**src/rtl/keypad_pkg.sv**
```systemverilog
// Shared types and constants for the 4x4 keypad scanner: FSM state encoding,
// the row/column-to-hex key map, and small helpers used by keypad_scan_ctrl.
package keypad_pkg;

  localparam int NUM_ROWS = 4;
  localparam int NUM_COLS = 4;

  typedef logic [1:0] row_idx_t;
  typedef logic [1:0] col_idx_t;

  typedef enum logic [1:0] {
    SCAN,
    PRESS_DEB,
    HELD,
    REL_DEB
  } kp_state_t;

  // Hex value printed on each key, indexed [row][col].
  localparam logic [3:0] KEY_MAP [NUM_ROWS][NUM_COLS] = '{
    '{4'h1, 4'h2, 4'h3, 4'hA},
    '{4'h4, 4'h5, 4'h6, 4'hB},
    '{4'h7, 4'h8, 4'h9, 4'hC},
    '{4'hE, 4'h0, 4'hF, 4'hD}
  };

  function automatic int max2(input int a, input int b);
    return (a > b) ? a : b;
  endfunction

  // One-cold row drive pattern for the given row index.
  function automatic logic [NUM_ROWS-1:0] row_drive(input row_idx_t r);
    return ~(NUM_ROWS'(1) << r);
  endfunction

  // Lowest-index column that reads low; caller guarantees at least one is low.
  function automatic col_idx_t lowest_low_col(input logic [NUM_COLS-1:0] c);
    col_idx_t idx;
    // NOTE: give the result a default before the loop so every path assigns it;
    // the same rule keeps combinational always blocks from inferring latches.
    idx = '0;
    for (int i = NUM_COLS - 1; i >= 0; i--) begin
      if (!c[i]) idx = col_idx_t'(i);
    end
    return idx;
  endfunction

endpackage

```
**src/rtl/keypad_scan_ctrl_col_sync.sv**
```systemverilog
// col_sync: two-flop synchronizer for the asynchronous, active-low column
// sense lines. Resets to all-ones (no key pressed).
module col_sync
  import keypad_pkg::*;
(
  input  logic                clk,
  input  logic                reset,
  input  logic [NUM_COLS-1:0] d,
  output logic [NUM_COLS-1:0] q
);

  logic [NUM_COLS-1:0] meta;

  // Two-stage capture of the raw column lines into the clk domain.
  always_ff @(posedge clk) begin
    if (reset) begin
      meta <= '1;
      q    <= '1;
    end else begin
      // NOTE: non-blocking so q takes the pre-edge meta value; blocking here
      // would collapse the two stages into a single flop.
      meta <= d;
      q    <= meta;
    end
  end

endmodule

```
**src/rtl/keypad_scan_ctrl.sv**
```systemverilog
// keypad_scan_ctrl: scans a 4x4 matrix keypad one row at a time, debounces
// press and release of a single key, and reports it as a hex key_code with a
// one-cycle key_valid pulse. No rollover: only the first key found is tracked.
// Optional feature: define KEYPAD_AUTOREPEAT_EN to re-pulse key_valid while a
// key stays held (REPEAT_DELAY to the first repeat, then every REPEAT_PERIOD).
module keypad_scan_ctrl
  import keypad_pkg::*;
#(
  parameter int SCAN_DIV        = 1000,
  parameter int DEBOUNCE_CYCLES = 20000
`ifdef KEYPAD_AUTOREPEAT_EN
  ,
  parameter int REPEAT_DELAY    = 500000,
  parameter int REPEAT_PERIOD   = 100000
`endif
) (
  input  logic                clk,
  input  logic                reset,
  input  logic [NUM_COLS-1:0] cols,
  output logic [NUM_ROWS-1:0] rows,
  output logic                key_valid,
  output logic [3:0]          key_code,
  output logic                key_held
);

  localparam int CNT_W = $clog2(max2(SCAN_DIV, DEBOUNCE_CYCLES) + 1);
  localparam logic [CNT_W-1:0] SCAN_LAST = CNT_W'(SCAN_DIV - 1);
  localparam logic [CNT_W-1:0] DEB_LAST  = CNT_W'(DEBOUNCE_CYCLES - 1);
  localparam logic [CNT_W-1:0] CNT_ONE   = CNT_W'(1);

  kp_state_t           state;
  row_idx_t            row_idx;
  col_idx_t            col_idx;
  logic [CNT_W-1:0]    cnt;
  logic [NUM_COLS-1:0] scols;
  row_idx_t            next_row;

  col_sync u_col_sync (
    .clk   (clk),
    .reset (reset),
    .d     (cols),
    .q     (scols)
  );

  // Row index wraps 3 -> 0 naturally in two bits.
  assign next_row = row_idx + row_idx_t'(1);

`ifdef KEYPAD_AUTOREPEAT_EN
  localparam int REP_W = $clog2(max2(REPEAT_DELAY, REPEAT_PERIOD) + 1);

  logic [REP_W-1:0] rep_cnt;
  logic             rep_first;
  logic [REP_W-1:0] rep_target;

  // First repeat waits the long delay, later ones the shorter period.
  assign rep_target = rep_first ? REP_W'(REPEAT_DELAY - 1) : REP_W'(REPEAT_PERIOD - 1);
`endif

  // Scan/debounce FSM with all outputs registered.
  always_ff @(posedge clk) begin
    if (reset) begin
      state     <= SCAN;
      row_idx   <= '0;
      col_idx   <= '0;
      cnt       <= '0;
      rows      <= row_drive('0);
      key_valid <= 1'b0;
      key_code  <= 4'h0;
      key_held  <= 1'b0;
`ifdef KEYPAD_AUTOREPEAT_EN
      rep_cnt   <= '0;
      rep_first <= 1'b1;
`endif
    end else begin
      key_valid <= 1'b0;
      case (state)
        SCAN: begin
          if (cnt == SCAN_LAST) begin
            cnt <= '0;
            if (scols == '1) begin
              row_idx <= next_row;
              rows    <= row_drive(next_row);
            end else begin
              col_idx <= lowest_low_col(scols);
              state   <= PRESS_DEB;
            end
          end else begin
            cnt <= cnt + CNT_ONE;
          end
        end

        PRESS_DEB: begin
          if (scols[col_idx]) begin
            state   <= SCAN;
            cnt     <= '0;
            row_idx <= next_row;
            rows    <= row_drive(next_row);
          end else if (cnt == DEB_LAST) begin
            state     <= HELD;
            cnt       <= '0;
            key_valid <= 1'b1;
            key_held  <= 1'b1;
            key_code  <= KEY_MAP[row_idx][col_idx];
`ifdef KEYPAD_AUTOREPEAT_EN
            rep_cnt   <= '0;
            rep_first <= 1'b1;
`endif
          end else begin
            cnt <= cnt + CNT_ONE;
          end
        end

        HELD: begin
          if (scols[col_idx]) begin
            state <= REL_DEB;
            cnt   <= '0;
          end
`ifdef KEYPAD_AUTOREPEAT_EN
          else if (rep_cnt == rep_target) begin
            key_valid <= 1'b1;
            rep_cnt   <= '0;
            rep_first <= 1'b0;
          end else begin
            rep_cnt <= rep_cnt + REP_W'(1);
          end
`endif
        end

        REL_DEB: begin
          if (!scols[col_idx]) begin
            state <= HELD;
            cnt   <= '0;
`ifdef KEYPAD_AUTOREPEAT_EN
            rep_cnt   <= '0;
            rep_first <= 1'b1;
`endif
          end else if (cnt == DEB_LAST) begin
            state    <= SCAN;
            cnt      <= '0;
            key_held <= 1'b0;
            row_idx  <= next_row;
            rows     <= row_drive(next_row);
          end else begin
            cnt <= cnt + CNT_ONE;
          end
        end

        default: state <= SCAN;
      endcase
    end
  end

endmodule

```
**config.mk**
```make
export PLATFORM = asap7
export DESIGN_NAME = keypad_scan_ctrl
export DESIGN_NICKNAME = d
export VERILOG_FILES = /design/src/rtl/keypad_pkg.sv /design/src/rtl/keypad_scan_ctrl_col_sync.sv /design/src/rtl/keypad_scan_ctrl.sv
export SDC_FILE = /design/constraint.sdc
export NUM_CORES = 1
export LEC_CHECK = 0
export BUFFER_PORTS_ARGS = -buffer_cell BUFx2_ASAP7_75t_R
export CORE_AREA = 3 3 8.2 13.5
export CORNER = WC
export DETAILED_ROUTE_END_ITERATION = 6
export DIE_AREA = 0 0 11.2 16.5
export PLACE_DENSITY = 0.79
export SYNTH_ARGS = -nofsm -noshare
export SYNTH_HDL_FRONTEND = slang
export SYNTH_SLANG_ARGS = --single-unit
export TNS_END_PERCENT = 1
```
**constraint.sdc**
```tcl
# times in ps, capacitances in fF
create_clock -name clk -period 510 [get_ports clk]
set_clock_uncertainty 5 [all_clocks]
set_input_delay 0 -clock clk [delete_from_list [all_inputs] [get_ports clk]]
set_output_delay 0 -clock clk [all_outputs]
set_load 2 [all_outputs]
```
=== Yosys cells after proc, flatten, opt, wreduce, memory -nomap -nowiden ===
Index checks and enable logic that the tools add are counted.

* Add/subtract/negate cells: 2
* Equal/unequal tests: 17
* Reductions and logical operators: 9
* Mux-type cells: 44
* Magnitude comparators: 3
* Bitwise logic cells: 6
* Shift operators: 1

{| class="wikitable"
|+ Operators by type and width
! cell !! count
|-
| $mux 15 || 5
|-
| $pmux 15 s4 || 1
|-
| $bmux 16 s2 || 1
|-
| $mux 16 || 2
|-
| $mux 2 || 16
|-
| $mux 4 || 7
|-
| $ne 2x2->1 const B || 9
|-
| $add 15x1->15 const B || 1
|-
| $eq 15x10->1 const B || 1
|-
| $eq 15x15->1 const B || 1
|-
| $pmux 4 s3 || 1
|-
| $reduce_and 5->1 || 2
|-
| $bmux 4 s2 || 1
|-
| $pmux 2 s4 || 1
|-
| $ge 3x3->1 const B || 2
|-
| $mux 1 || 6
|-
| $ne 3x3->1 const B || 2
|-
| $not 2->3 || 2
|-
| $pmux 2 s3 || 1
|-
| $reduce_and 3->1 || 2
|-
| $reduce_and 6->1 || 1
|-
| $eq 2x2->1 const B || 2
|-
| $eq 4x4->1 const B || 1
|-
| $not 4->4 || 1
|-
| 11 further kinds || 13
|}

* Input bits: 6
* Logic and storage cells: 92
* Register bits after elaboration: 39

=== Logic depth before layout (Yosys ltp) ===
Gate-level depths: netlist of run 1.

* Depth after elaboration: 7
* Mapped depth: 9
* Gate-level depth less buffers: 6

=== Modules after synthesis ===
A second synthesis of run 1 with hierarchy kept.

* Cell total of the unflattened synthesis: 242
* Area total of the unflattened synthesis: 31.434 um^2

{| class="wikitable"
|+ Modules (own cells, without submodules)
! module !! cells each !! times used !! area an instance (um^2)
|-
| keypad_scan_ctrl || 221 || 1 || 28.154
|-
| col_sync || 21 || 1 || 3.280
|}

=== Least setup slack after synthesis of run 1 ===
OpenSTA, ideal clock, no wires.

* Path kind: reg-to-reg
* Start: register cnt[7]
* End: register cnt[12]
* Arrival time: 465.4 ps
* Stages on the path, launching flop included: 8
* Path slack: 30.5 ps
* Setup time: 9.1 ps
* Buffers on the path: 1
* Period minus slack after synthesis: 479.5 ps
* Cells stage by stage: DFFHQNx1 -> OR5x1 -> OR5x1 -> NAND3x2 -> NAND2x2 -> OA21x2 -> BUFx12f -> AND3x4

* Cells in the longest elaborated chain, start to end: 4
* Elaborated cells on any way between the ends: 8

{| class="wikitable"
|+ Ends and longest elaborated chain
! what !! RTL line !! text
|-
| start: declaration || keypad_scan_ctrl.sv:34 || <nowiki>logic [CNT_W-1:0] cnt;</nowiki>
|-
| start signal: assignment || keypad_scan_ctrl.sv:88 || <nowiki>cnt <= cnt + CNT_ONE;</nowiki>
|-
| start signal: assignment || keypad_scan_ctrl.sv:109 || <nowiki>cnt <= cnt + CNT_ONE;</nowiki>
|-
| start signal: assignment || keypad_scan_ctrl.sv:144 || <nowiki>cnt <= cnt + CNT_ONE;</nowiki>
|-
| $add 15x1->15 / $eq 15x15->1 (equally long branches) || - ||
|-
| $mux 15 || keypad_scan_ctrl.sv:98, keypad_scan_ctrl.sv:137 ||
|-
| $mux 15 (on tied branches) || keypad_scan_ctrl.sv:130, keypad_scan_ctrl.sv:93 ||
|-
| $pmux 15 s4 (*) || keypad_scan_ctrl.sv:76 || <nowiki>case (state)</nowiki>
|}

Mark *: on every way between the ends. The rest lies on a longest branch, timed or not.
A chain may end at the register's enable or synchronous reset.

=== Final worst setup path of run 1 ===
* Start: register cnt[8]
* End: register row_idx[1]

* Cells in the longest elaborated chain, start to end: 3
* Elaborated cells on any way between the ends: 5

{| class="wikitable"
|+ Ends and longest elaborated chain
! what !! RTL line !! text
|-
| $eq 15x15->1 / $eq 15x10->1 (equally long branches) || keypad_scan_ctrl.sv:137, keypad_scan_ctrl.sv:78 ||
|-
| $ne 2x2->1 (no source line) || - ||
|-
| $reduce_and 6->1 (no source line) (*) || - ||
|-
| end signal: assignment || keypad_scan_ctrl.sv:81 || <nowiki>row_idx <= next_row;</nowiki>
|-
| end signal: assignment || keypad_scan_ctrl.sv:96 || <nowiki>row_idx <= next_row;</nowiki>
|-
| end signal: assignment || keypad_scan_ctrl.sv:141 || <nowiki>row_idx <= next_row;</nowiki>
|-
| end: declaration || keypad_scan_ctrl.sv:32 || <nowiki>row_idx_t row_idx;</nowiki>
|}

Marked as above.

==> flow_metrics.env, run 1 <==
export IMPL_slew_headroom=0.594
export IMPL_min_period_ps=492
export IMPL_m3WireLength_um=273
export IMPL_path_clk_slew_ps=60
export IMPL_cts_resized=0
export IMPL_seq_area_frac_synth=0.370
export IMPL_die_width_um=11.2
export IMPL_ios=16
export IMPL_m2_length_um=181
export IMPL_min_delay_worst_endpoint="u_col_sync.q[3]$_SDFF_PP1_"
export IMPL_num_rows=38
export IMPL_cts_buffer_depth=2
export IMPL_cts_hold_buf=15
export IMPL_setup_viol=0
export IMPL_yosysTopAreaCell="DFFHQNx1"
export IMPL_grt_pass1_vias=1938
export IMPL_wl_m4_um=45
export IMPL_die_y_um=16.5
export IMPL_synth_top_area_frac=0.370
export IMPL_path_max_fanout=7
export IMPL_cp_common_cell="OR5x1"
export IMPL_hold_class="primary input to flip-flop"
export IMPL_crit_path_top_delay_cell="OR5x1"
export IMPL_fmax_mhz=2030
export IMPL_port_buffers=15
export IMPL_fin_crit_sh=0.964
export IMPL_synthTopCellsByArea="DFFHQNx1 (37%), NAND2x1 (4.6%), OA21x2 (3.7%)"
export IMPL_worstPathRequired_ps=566
export IMPL_end_kind="flip-flop"
export IMPL_synth_cells=226
export IMPL_place_ws_ps=30.0
export IMPL_cts_tree="built"
export IMPL_ys_flop_type="DFFHQNx1"
export IMPL_synth_cell_types=36
export IMPL_p_per_area_mw_per_mm2=3700
export IMPL_layout_common_cells="BUFx2 (48), DFFHQNx1 (39), INVx1 (24)"
export IMPL_clock_sinks=39
export IMPL_synth_seq_cells=39
export IMPL_p_leak_nw=477
export IMPL_ff2ff_setup_slack_ps=18
export IMPL_hpwl_um=397
export IMPL_mostFrequentLayoutCell="BUFx2"
export IMPL_maxCapViolations=0
export IMPL_grt_pass1_wl_um=867
export IMPL_yosys_warnings=1
export IMPL_syn_num_nets=232
export IMPL_rsz0062_at_grt="no"
export IMPL_drive_gt1_frac=0.426
export IMPL_wl_per_cell_um=1.52
export IMPL_hold_violations=0
export IMPL_peakVddDrop_mv=3.72
export IMPL_startpoint_type="flip-flop"
export IMPL_vias=1988
export IMPL_grt_usage=0.0357
export IMPL_antenna_cells=0
export IMPL_path_cells="OR5x1 -> OR5x1 -> NAND3x2 -> BUFx2 -> AND3x1 -> OA21x2"
export IMPL_cts_inserted_buffers=5
export IMPL_r2r_start="cnt[8]$_SDFFE_PP0P_"
export IMPL_hold_path_cell_count=4
export IMPL_critPathMaxStageDelay_ps=99
export IMPL_tightest_slew_ps=130
export IMPL_dr_pass1_iters=4
export IMPL_fin_ws_ps=18.1
export IMPL_die_area_um2=185
export IMPL_start_util=0.583
export IMPL_synthArstFlopShare=0
export IMPL_avgSynthCellArea_um2=0.136
export IMPL_drc=0
export IMPL_grt_overflow=0
export IMPL_synthesis_area_um2=30.7
export IMPL_fin_tns_setup_ps=0
export IMPL_area_delta_synth_final_pct=16.5
export IMPL_avgViaCountPerCell=5.86
export IMPL_grt_max_degree=14
export IMPL_rr_endpoint="row_idx[1]$_SDFFE_PP0P_"
export IMPL_postCtsSetupRepairBufs=0
export IMPL_place_congestion=0.506
export IMPL_clockRootBuffer="BUFx2"
export IMPL_htreeDepth=2
export IMPL_critPathTopFamily="simple AND/OR/NAND/NOR gates"
export IMPL_status="complete, no violations"
export IMPL_crit_type="flip-flop to flip-flop"
export IMPL_ant_nets=0
export IMPL_core_um2=52.6
export IMPL_rr_worst_depth=6
export IMPL_drv_slew=0
export IMPL_cp_arrival_ps=548
export IMPL_final_nets=268
export IMPL_dr_first_iter_drc_count=33
export IMPL_hold_start="reset"
export IMPL_critPathBufInv=1
export IMPL_routed_wl_um=514
export IMPL_n_fill_cell=264
export IMPL_insertion_delay_ps=82
logic make-up (layout without fill, tap and decap cells):
kind of cell / after synthesis / after routing / share of synthesized area
AND/OR/NAND/NOR: 90 / 90 / 0.306
AO/OA/AOI/OAI: 51 / 51 / 0.208
XOR/XNOR: 8 / 8 / 0.0418
buffers and inverters: 38 / 75 / 0.0741
flip-flops: 39 / 39 / 0.370
worst reg2reg max path: cells and delay by family, from the launching register on:
kind | cells | stage delay, ps
DFF | 1 | 92
buffers and inverters | 1 | 51
AOI/OAI and AO/OA | 1 | 36
and+or+nand+nor | 4 | 289
worst max path at each step:
stage                                       start                 endpoint  slack, ps  cells past startpoint
after floorplan               cnt[7]$_SDFFE_PP0P_     cnt[12]$_SDFFE_PP0P_         31                      7
after global placement        cnt[1]$_SDFFE_PP0P_      cnt[9]$_SDFFE_PP0P_         40                      6
after detailed placement      cnt[8]$_SDFFE_PP0P_  row_idx[1]$_SDFFE_PP0P_         30                      6
after CTS                     cnt[8]$_SDFFE_PP0P_  row_idx[1]$_SDFFE_PP0P_         21                      6
after global routing      col_idx[0]$_SDFFE_PP0P_      cnt[8]$_SDFFE_PP0P_          2                      6
final                         cnt[8]$_SDFFE_PP0P_  row_idx[1]$_SDFFE_PP0P_         18                      6
synth_stat cells (all sizes together), types with 2 or more instances:
cell,count
AND5,2
AO211,2
XOR2,5
AOI211,2
XNOR2,3
AND2,18
AND4,5
OA211,6
OA31,2
OR4,5
NAND3,3
DFFHQN,39
NAND2,17
AO21,10
AND3,13
NOR3,2
AO221,2
OAI21,5
NOR2,6
AOI21,8
INV,24
AO31,2
BUF,14
OR2,5
OR5,3
OA21,11
OR3,11
sequential cells by signal, summed over array words and instances (netlist names):
register / count
state: 2
u_col_sync.meta: 4
key_held: 1
key_valid: 1
u_col_sync.q: 4
col_idx: 2
row_idx: 2
key_code: 4
rows: 4
cnt: 15
per-stage QoR:
stage	hold WS, ps	cells	power [W]	area [um2]	util
after floorplan	-10.1	226	0.0000838	30.7	-
after detailed placement	31.6	316	0.0000850	33.7	0.641
after global placement	31.3	316	0.0000848	33.7	0.641
final	2.34	339	0.000132	35.8	0.680
after global routing	5.70	339	0.000136	35.8	0.680
after CTS	1.21	339	0.000133	35.8	0.680
final cells by class:
cell class | instances | area [um2] | share of cell area
Multi-Input combinational cell | 149 | 17.1 | 0.477
Sequential cell | 39 | 11.4 | 0.318
Timing Repair Buffer | 43 | 3.13 | 0.0876
Tap cell | 76 | 2.22 | 0.0619
Inverter | 24 | 1.05 | 0.0293
Clock buffer | 6 | 0.802 | 0.0224
Clock inverter | 2 | 0.146 | 0.00407
power by group:
part	internal (W)	switching [W]	total [W]
Sequential	0.0000719	0.00000107	0.0000731
Combinational	0.00000542	0.00000471	0.0000105
Clock	0.0000246	0.0000242	0.0000489
metal layers:
layer | track usage | share of wire | vias up
M7 | 0 | 0 | -
M6 | 0 | 0 | 0
M5 | 0.0122 | 0.027 | 0
M4 | 0.0159 | 0.088 | 15
M3 | 0.0757 | 0.53 | 82
M2 | 0.0684 | 0.35 | 1047
M1 | - | - | 844
(Power assumes the default switching activity.)
==> inputs of run 2 (changes only) <==
--- a/config.mk
+++ b/config.mk
@@ -5,11 +5,12 @@
 export SDC_FILE = /design/constraint.sdc
 export NUM_CORES = 1
 export LEC_CHECK = 0
+export ABC_AREA = 1
 export BUFFER_PORTS_ARGS = -buffer_cell BUFx2_ASAP7_75t_R
-export CORE_AREA = 3 3 8.2 13.5
+export CORE_AREA = 3 3 8.4 13.9
 export CORNER = WC
 export DETAILED_ROUTE_END_ITERATION = 6
-export DIE_AREA = 0 0 11.2 16.5
+export DIE_AREA = 0 0 11.4 16.9
 export PLACE_DENSITY = 0.79
 export SYNTH_ARGS = -nofsm -noshare
 export SYNTH_HDL_FRONTEND = slang
==> run 2 against run 1 <==
Net effect: core utilization rose by 0.087 points; via count rose by 4.9%; critical endpoint is now cnt[3]$_SDFFE_PP0P_; sequential share of layout area fell by 2.1 points; sequential power barely moved; first-iteration DRC count fell by 52%; largest power group unchanged; worst setup slack improved by 8.4 ps; clock power fell by 19%; non-clock buffer count fell by 6; sequential cell count did not move; area after synthesis rose by 9.4%; count of clock-buffer cells in the layout rose by 1; register-to-register slack improved by 8 ps.
==> flow_metrics.env, run 2 <==
export IMPL_status="complete, no violations"
export IMPL_ff2ff_setup_slack_ps=26
export IMPL_num_rows=39
export IMPL_hold_class="primary input to flip-flop"
export IMPL_fmax_mhz=2070
export IMPL_m3WireLength_um=353
export IMPL_grt_pass1_wl_um=935
export IMPL_critPathBufInv=3
export IMPL_synthTopCellsByArea="DFFHQNx1 (34%), NAND2x1 (11%), OAI21x1 (8.0%)"
export IMPL_port_buffers=15
export IMPL_setup_viol=0
export IMPL_largest_reg_flops=15
export IMPL_hold_violations=0
export IMPL_avgViaCountPerCell=5.49
export IMPL_ant_nets=0
export IMPL_critPathTopFamily="flip-flops"
export IMPL_synth_top_area_frac=0.339
export IMPL_min_period_ps=484
export IMPL_tightest_slew_ps=144
export IMPL_synth_cell_types=30
export IMPL_maxCapViolations=0
export IMPL_final_nets=308
export IMPL_cts_inserted_buffers=5
export IMPL_p_leak_nw=477
export IMPL_synth_cells=265
export IMPL_p_per_area_mw_per_mm2=3210
export IMPL_path_cells="INVx5 -> NOR2x2 -> NOR2x2 -> OA21x2 -> INVx4 -> AOI21x1 -> OAI21x1 -> BUFx5 -> NOR2x1"
export IMPL_drc=0
export IMPL_mostFrequentLayoutCell="NAND2x1"
export IMPL_synthArstFlopShare=0
export IMPL_die_y_um=16.9
export IMPL_routed_wl_um=562
export IMPL_syn_num_nets=271
export IMPL_fin_tns_setup_ps=0
export IMPL_synth_common_cells="NAND2x1 (42), DFFHQNx1 (39), INVx1 (33)"
export IMPL_die_area_um2=193
export IMPL_cp_common_cell="NOR2x2"
export IMPL_dr_pass1_iters=2
export IMPL_yosysTopAreaCell="DFFHQNx1"
export IMPL_worstPathRequired_ps=563
export IMPL_layout_common_cells="NAND2x1 (42), BUFx2 (41), DFFHQNx1 (39)"
export IMPL_cts_hold_buf=15
export IMPL_yosys_warnings=1
export IMPL_antenna_cells=0
export IMPL_critPathMaxStageDelay_ps=141
export IMPL_end_kind="flip-flop"
export IMPL_insertion_delay_ps=83
export IMPL_yosysMostFrequentCell="NAND2x1"
export IMPL_m2_length_um=161
export IMPL_place_congestion=0.484
export IMPL_crit_path_top_delay_cell="DFFHQNx1"
export IMPL_grt_usage=0.0373
export IMPL_clock_sinks=39
export IMPL_grt_max_degree=14
export IMPL_hpwl_um=462
export IMPL_cp_arrival_ps=537
export IMPL_clockRootBuffer="BUFx2"
export IMPL_hold_ws_ps=11.2
export IMPL_grt_overflow=0
export IMPL_cts_resized=0
export IMPL_dr_first_iter_drc_count=16
export IMPL_total_power_w=0.000123
export IMPL_peakVddDrop_mv=2.40
export IMPL_grt_pass1_vias=2178
export IMPL_ys_flop_type="DFFHQNx1"
export IMPL_synth_seq_cells=39
export IMPL_avgSynthCellArea_um2=0.127
export IMPL_vias=2086
export IMPL_regMostFlops="cnt"
export IMPL_seq_area_frac_synth=0.339
export IMPL_postCtsSetupRepairBufs=0
export IMPL_path_clk_slew_ps=52
export IMPL_drv_slew=0
export IMPL_cts_buffer_depth=2
export IMPL_drive_gt1_frac=0.295
export IMPL_die_width_um=11.4
export IMPL_startpoint_type="flip-flop"
export IMPL_slew_headroom=0.550
export IMPL_area_delta_synth_final_pct=14.1
export IMPL_wl_m4_um=17
export IMPL_crit_type="flip-flop to flip-flop"
export IMPL_fin_crit_sh=0.948
export IMPL_start_util=0.597
export IMPL_htreeDepth=2
export IMPL_rsz0062_at_grt="no"
export IMPL_core_um2=56.3
export IMPL_path_max_fanout=13
export IMPL_cts_tree="built"
export IMPL_synthesis_area_um2=33.6
export IMPL_wl_per_cell_um=1.48
export IMPL_ios=16
[run 2: cell types whose count changed after synthesis, sizes merged, moves of 5 or more]
cell | previous run | this run
AND2 | 18 | 7
AND3 | 13 | 4
AND4 | 5 | 0
AOI21 | 8 | 14
BUF | 14 | 7
INV | 24 | 37
NAND2 | 17 | 43
NOR2 | 6 | 43
OA21 | 11 | 6
OA211 | 6 | 0
OAI21 | 5 | 23
OR3 | 11 | 6
OR4 | 5 | 0
[run 2: cells by family (layout without fill, tap and decap cells)]
family          Yosys count  count (layout)  synth area share
xor+xnor                  4               4            0.0191
flops                    39              39             0.339
buf+inv                  44              81            0.0820
compound gates           61              61             0.203
simple gates            117             117             0.358
[run 2: cell type report]
cell class                 count  area [um2]
sequential                    39        11.4
inverter                      37        1.78
tap                           78        2.27
fill                         319        18.0
timing repair buffer          37        2.74
multi-input combinational    182        19.5
clock buffer                   7       0.685
[run 2: layer usage]
layer	track usage	share of wire	up-vias
M4	0.00968	0.030	19
M6	0	0	0
M5	0.0188	0.052	0
M1	-	-	907
M7	0	0	-
M3	0.0972	0.63	47
M2	0.0520	0.29	1113
[run 2: per-stage QoR]
| step | util | cell area, um2 | cells | setup WS, ps |
|---|---|---|---|---|
| after floorplan | - | 33.6 | 265 | 84.6 |
| after CTS | 0.681 | 38.3 | 380 | 27.6 |
| after detailed placement | 0.649 | 36.5 | 358 | 36.9 |
| after global routing | 0.681 | 38.3 | 380 | 8.05 |
| after global placement | 0.649 | 36.5 | 358 | 40.6 |
| final | 0.681 | 38.3 | 380 | 26.5 |
[run 2: final timing paths]
| check | to | cells after the start | startpoint |
|---|---|---|---|
| hold reg to reg | u_col_sync.q[0]$_SDFF_PP1_ | 1 | u_col_sync.meta[0]$_SDFF_PP1_ |
| hold / removal | state[0]$_SDFFE_PP0P_ | 4 | reset |
| setup / recovery | cnt[3]$_SDFFE_PP0P_ | 9 | col_idx[0]$_SDFFE_PP0P_ |
| setup reg to reg | cnt[3]$_SDFFE_PP0P_ | 9 | col_idx[0]$_SDFFE_PP0P_ |
[run 2: power by group]
group	internal, W	switching (W)	total [W]
sequential	0.0000716	0.00000108	0.0000728
clock	0.0000170	0.0000223	0.0000394
combinational	0.00000452	0.00000581	0.0000107
[run 2: worst reg2reg max path: stages, from the launching register on]
cell,delay (ps)
DFFHQNx1,141
INVx5,36
NOR2x2,24
NOR2x2,30
OA21x2,62
INVx4,23
AOI21x1,28
OAI21x1,20
BUFx5,64
NOR2x1,30
==> inputs of run 3 (changes only) <==
--- a/config.mk
+++ b/config.mk
@@ -5,13 +5,12 @@
 export SDC_FILE = /design/constraint.sdc
 export NUM_CORES = 1
 export LEC_CHECK = 0
-export ABC_AREA = 1
 export BUFFER_PORTS_ARGS = -buffer_cell BUFx2_ASAP7_75t_R
-export CORE_AREA = 3 3 8.4 13.9
+export CORE_AREA = 3 3 8.2 13.5
 export CORNER = WC
 export DETAILED_ROUTE_END_ITERATION = 6
-export DIE_AREA = 0 0 11.4 16.9
-export PLACE_DENSITY = 0.79
+export DIE_AREA = 0 0 11.2 16.5
+export PLACE_DENSITY = 0.77
 export SYNTH_ARGS = -nofsm -noshare
 export SYNTH_HDL_FRONTEND = slang
 export SYNTH_SLANG_ARGS = --single-unit
==> run 3 against run 2 <==
Net effect: sequential share of layout area rose by 2.3 points; worst setup slack lost 10 ps; count of clock-buffer cells in the layout shrank 1; non-clock buffer count is 5 higher; final cell count decreased by 11%; highest routed layer unchanged; combinational power hardly changed; clock power increased by 3%; via count decreased by 2.9%; sequential power is essentially flat; die area down 4.1%; maximum frequency down 2.0%.
==> flow_metrics.env, run 3 (synthesis gave the netlist of run 1 again) <==
export IMPL_drive_gt1_frac=0.427
export IMPL_cts_inserted_buffers=5
export IMPL_vias=2025
export IMPL_fin_cells=338
export IMPL_num_rows=38
export IMPL_critPathMaxStageDelay_ps=98
export IMPL_netSwitchingFraction=0.245
export IMPL_p_per_area_mw_per_mm2=3500
export IMPL_hpwl_um=390
export IMPL_drc=0
export IMPL_maxCapViolations=0
export IMPL_grt_pass1_vias=1920
export IMPL_fin_ws_ps=16.5
export IMPL_cp_arrival_ps=551
export IMPL_grt_usage=0.0347
export IMPL_critPathTopFamily="simple AND/OR/NAND/NOR gates"
export IMPL_hold_start="reset"
export IMPL_dr_first_iter_drc_count=23
export IMPL_startpoint_type="flip-flop"
export IMPL_fin_tns_setup_ps=0
export IMPL_wl_per_cell_um=1.50
export IMPL_path_clk_slew_ps=60
export IMPL_crit_type="flip-flop to flip-flop"
export IMPL_die_width_um=11.2
export IMPL_min_delay_worst_endpoint="col_idx[1]$_SDFFE_PP0P_"
export IMPL_die_area_um2=185
export IMPL_ff2ff_setup_slack_ps=16
export IMPL_min_period_ps=494
export IMPL_fmax_mhz=2030
export IMPL_ios=16
export IMPL_hold_ws_ps=4.02
export IMPL_ant_nets=0
export IMPL_drv_slew=0
export IMPL_dr_pass1_iters=4
export IMPL_htreeDepth=2
export IMPL_setup_viol=0
export IMPL_p_clk_frac=0.328
export IMPL_clockRootBuffer="BUFx2"
export IMPL_mostFrequentLayoutCell="BUFx2"
export IMPL_layout_common_cells="BUFx2 (47), DFFHQNx1 (39), INVx1 (23)"
export IMPL_comb_power_share=0.084
export IMPL_crit_path_top_delay_cell="DFFHQNx1"
export IMPL_status="complete, no violations"
export IMPL_switchingPower_w=0.0000304
export IMPL_path_cells="OR5x1 -> OR5x1 -> NAND3x2 -> BUFx2 -> AND3x1 -> OA21x2"
export IMPL_postCtsSetupRepairBufs=0
export IMPL_place_ws_ps=19.2
export IMPL_critPathBufInv=1
export IMPL_rr_worst_depth=6
export IMPL_grt_max_degree=14
export IMPL_hold_class="primary input to flip-flop"
export IMPL_fin_crit_sh=0.968
export IMPL_path_max_fanout=7
export IMPL_die_y_um=16.5
export IMPL_peakVddDrop_mv=2.48
export IMPL_routed_wl_um=507
export IMPL_grt_pass1_wl_um=845
export IMPL_final_nets=267
export IMPL_tightest_slew_ps=136
export IMPL_place_area_um2=33.7
export IMPL_end_kind="flip-flop"
export IMPL_rsz0062_at_grt="no"
export IMPL_cp_common_cell="OR5x1"
export IMPL_regMostFlops="cnt"
export IMPL_avgViaCountPerCell=5.99
export IMPL_slew_headroom=0.574
export IMPL_clock_sinks=39
export IMPL_hold_violations=0
export IMPL_hold_path_cell_count=5
export IMPL_core_um2=52.6
export IMPL_final_cell_area_um2=35.5
export IMPL_p_int_w=0.0000934
export IMPL_start_util=0.583
export IMPL_largest_reg_flops=15
export IMPL_insertion_delay_ps=82
export IMPL_cts_buffer_depth=2
export IMPL_port_buffers=15
export IMPL_p_leak_nw=471
export IMPL_cts_tree="built"
export IMPL_area_delta_synth_final_pct=15.7
export IMPL_grt_overflow=0
export IMPL_antenna_cells=0
export IMPL_worstPathRequired_ps=567
export IMPL_place_congestion=0.479
export IMPL_post_place_cells=315
export IMPL_r2r_start="cnt[7]$_SDFFE_PP0P_"
export IMPL_power_frac_seq=0.588
export IMPL_rr_endpoint="row_idx[1]$_SDFFE_PP0P_"
## run 3: changes by cell type in the layout (fill, tap and decap cells not counted), moves of 6 or more
cell / delta
NAND2x1: -26
NOR2x1: -21
OAI21x1: -18
NOR2x2: -16
INVx1: -10
AND2x4: +7
AND3x1: +7
AOI21x1: -6
BUFx2: +6
OA211x2: +6
## run 3: worst max path at each step
| stage | start | endpoint | slack [ps] | cells after the start |
|---|---|---|---|---|
| floorplan | cnt[7]$_SDFFE_PP0P_ | cnt[12]$_SDFFE_PP0P_ | 31 | 7 |
| global placement | col_idx[0]$_SDFFE_PP0P_ | cnt[13]$_SDFFE_PP0P_ | 29 | 6 |
| detailed placement | col_idx[0]$_SDFFE_PP0P_ | cnt[10]$_SDFFE_PP0P_ | 19 | 6 |
| CTS | col_idx[0]$_SDFFE_PP0P_ | cnt[10]$_SDFFE_PP0P_ | 8 | 6 |
| global route | cnt[7]$_SDFFE_PP0P_ | row_idx[1]$_SDFFE_PP0P_ | 2 | 6 |
| finish | cnt[7]$_SDFFE_PP0P_ | row_idx[1]$_SDFFE_PP0P_ | 16 | 6 |
## run 3: layout make-up
type | count | area, um2
Inverter | 24 | 1.06
Tap cell | 76 | 2.22
Clock inverter | 2 | 0.175
Sequential cell | 39 | 11.4
Multi-Input combinational cell | 149 | 17.1
Clock buffer | 6 | 0.569
Fill cell | 279 | 17.1
Timing Repair Buffer | 42 | 3.06
## run 3: worst reg2reg max path: cells and delay by family (launching register included)
kind / cells / stage delay (ps)
flip-flops: 1 / 98
AO/OA/AOI/OAI: 1 / 36
AND/OR/NAND/NOR: 4 / 285
buffers and inverters: 1 / 51
## run 3: power groups by stage
stage / logic (W) / registers, W / clock network, W
detailed placement: 0.00000892 / 0.0000761 / 0
global placement: 0.00000878 / 0.0000761 / 0
finish: 0.0000105 / 0.0000731 / 0.0000407
CTS: 0.0000105 / 0.0000731 / 0.0000409
global route: 0.0000111 / 0.0000732 / 0.0000428
floorplan: 0.00000789 / 0.0000759 / 0
## run 3: through the flow
| stage | util | total power [W] |
|---|---|---|
| final | 0.675 | 0.000124 |
| after global routing | 0.675 | 0.000127 |
| after CTS | 0.675 | 0.000124 |
| after detailed placement | 0.640 | 0.0000850 |
| after global placement | 0.640 | 0.0000849 |
| after floorplan | - | 0.0000838 |
## run 3: repair_timing
item | in CTS | in global routing
hold buffers | 15 | 0
gates resized for setup | 0 | 1
setup endpoints to repair | 0 | 6
hold endpoints to repair | 10 | 0
## run 3: layer usage
layer  GRT usage  wire length, um
M7             0                0
M6             0                0
M5        0.0111               13
M4        0.0174               47
M3        0.0744              270
M2        0.0648              176
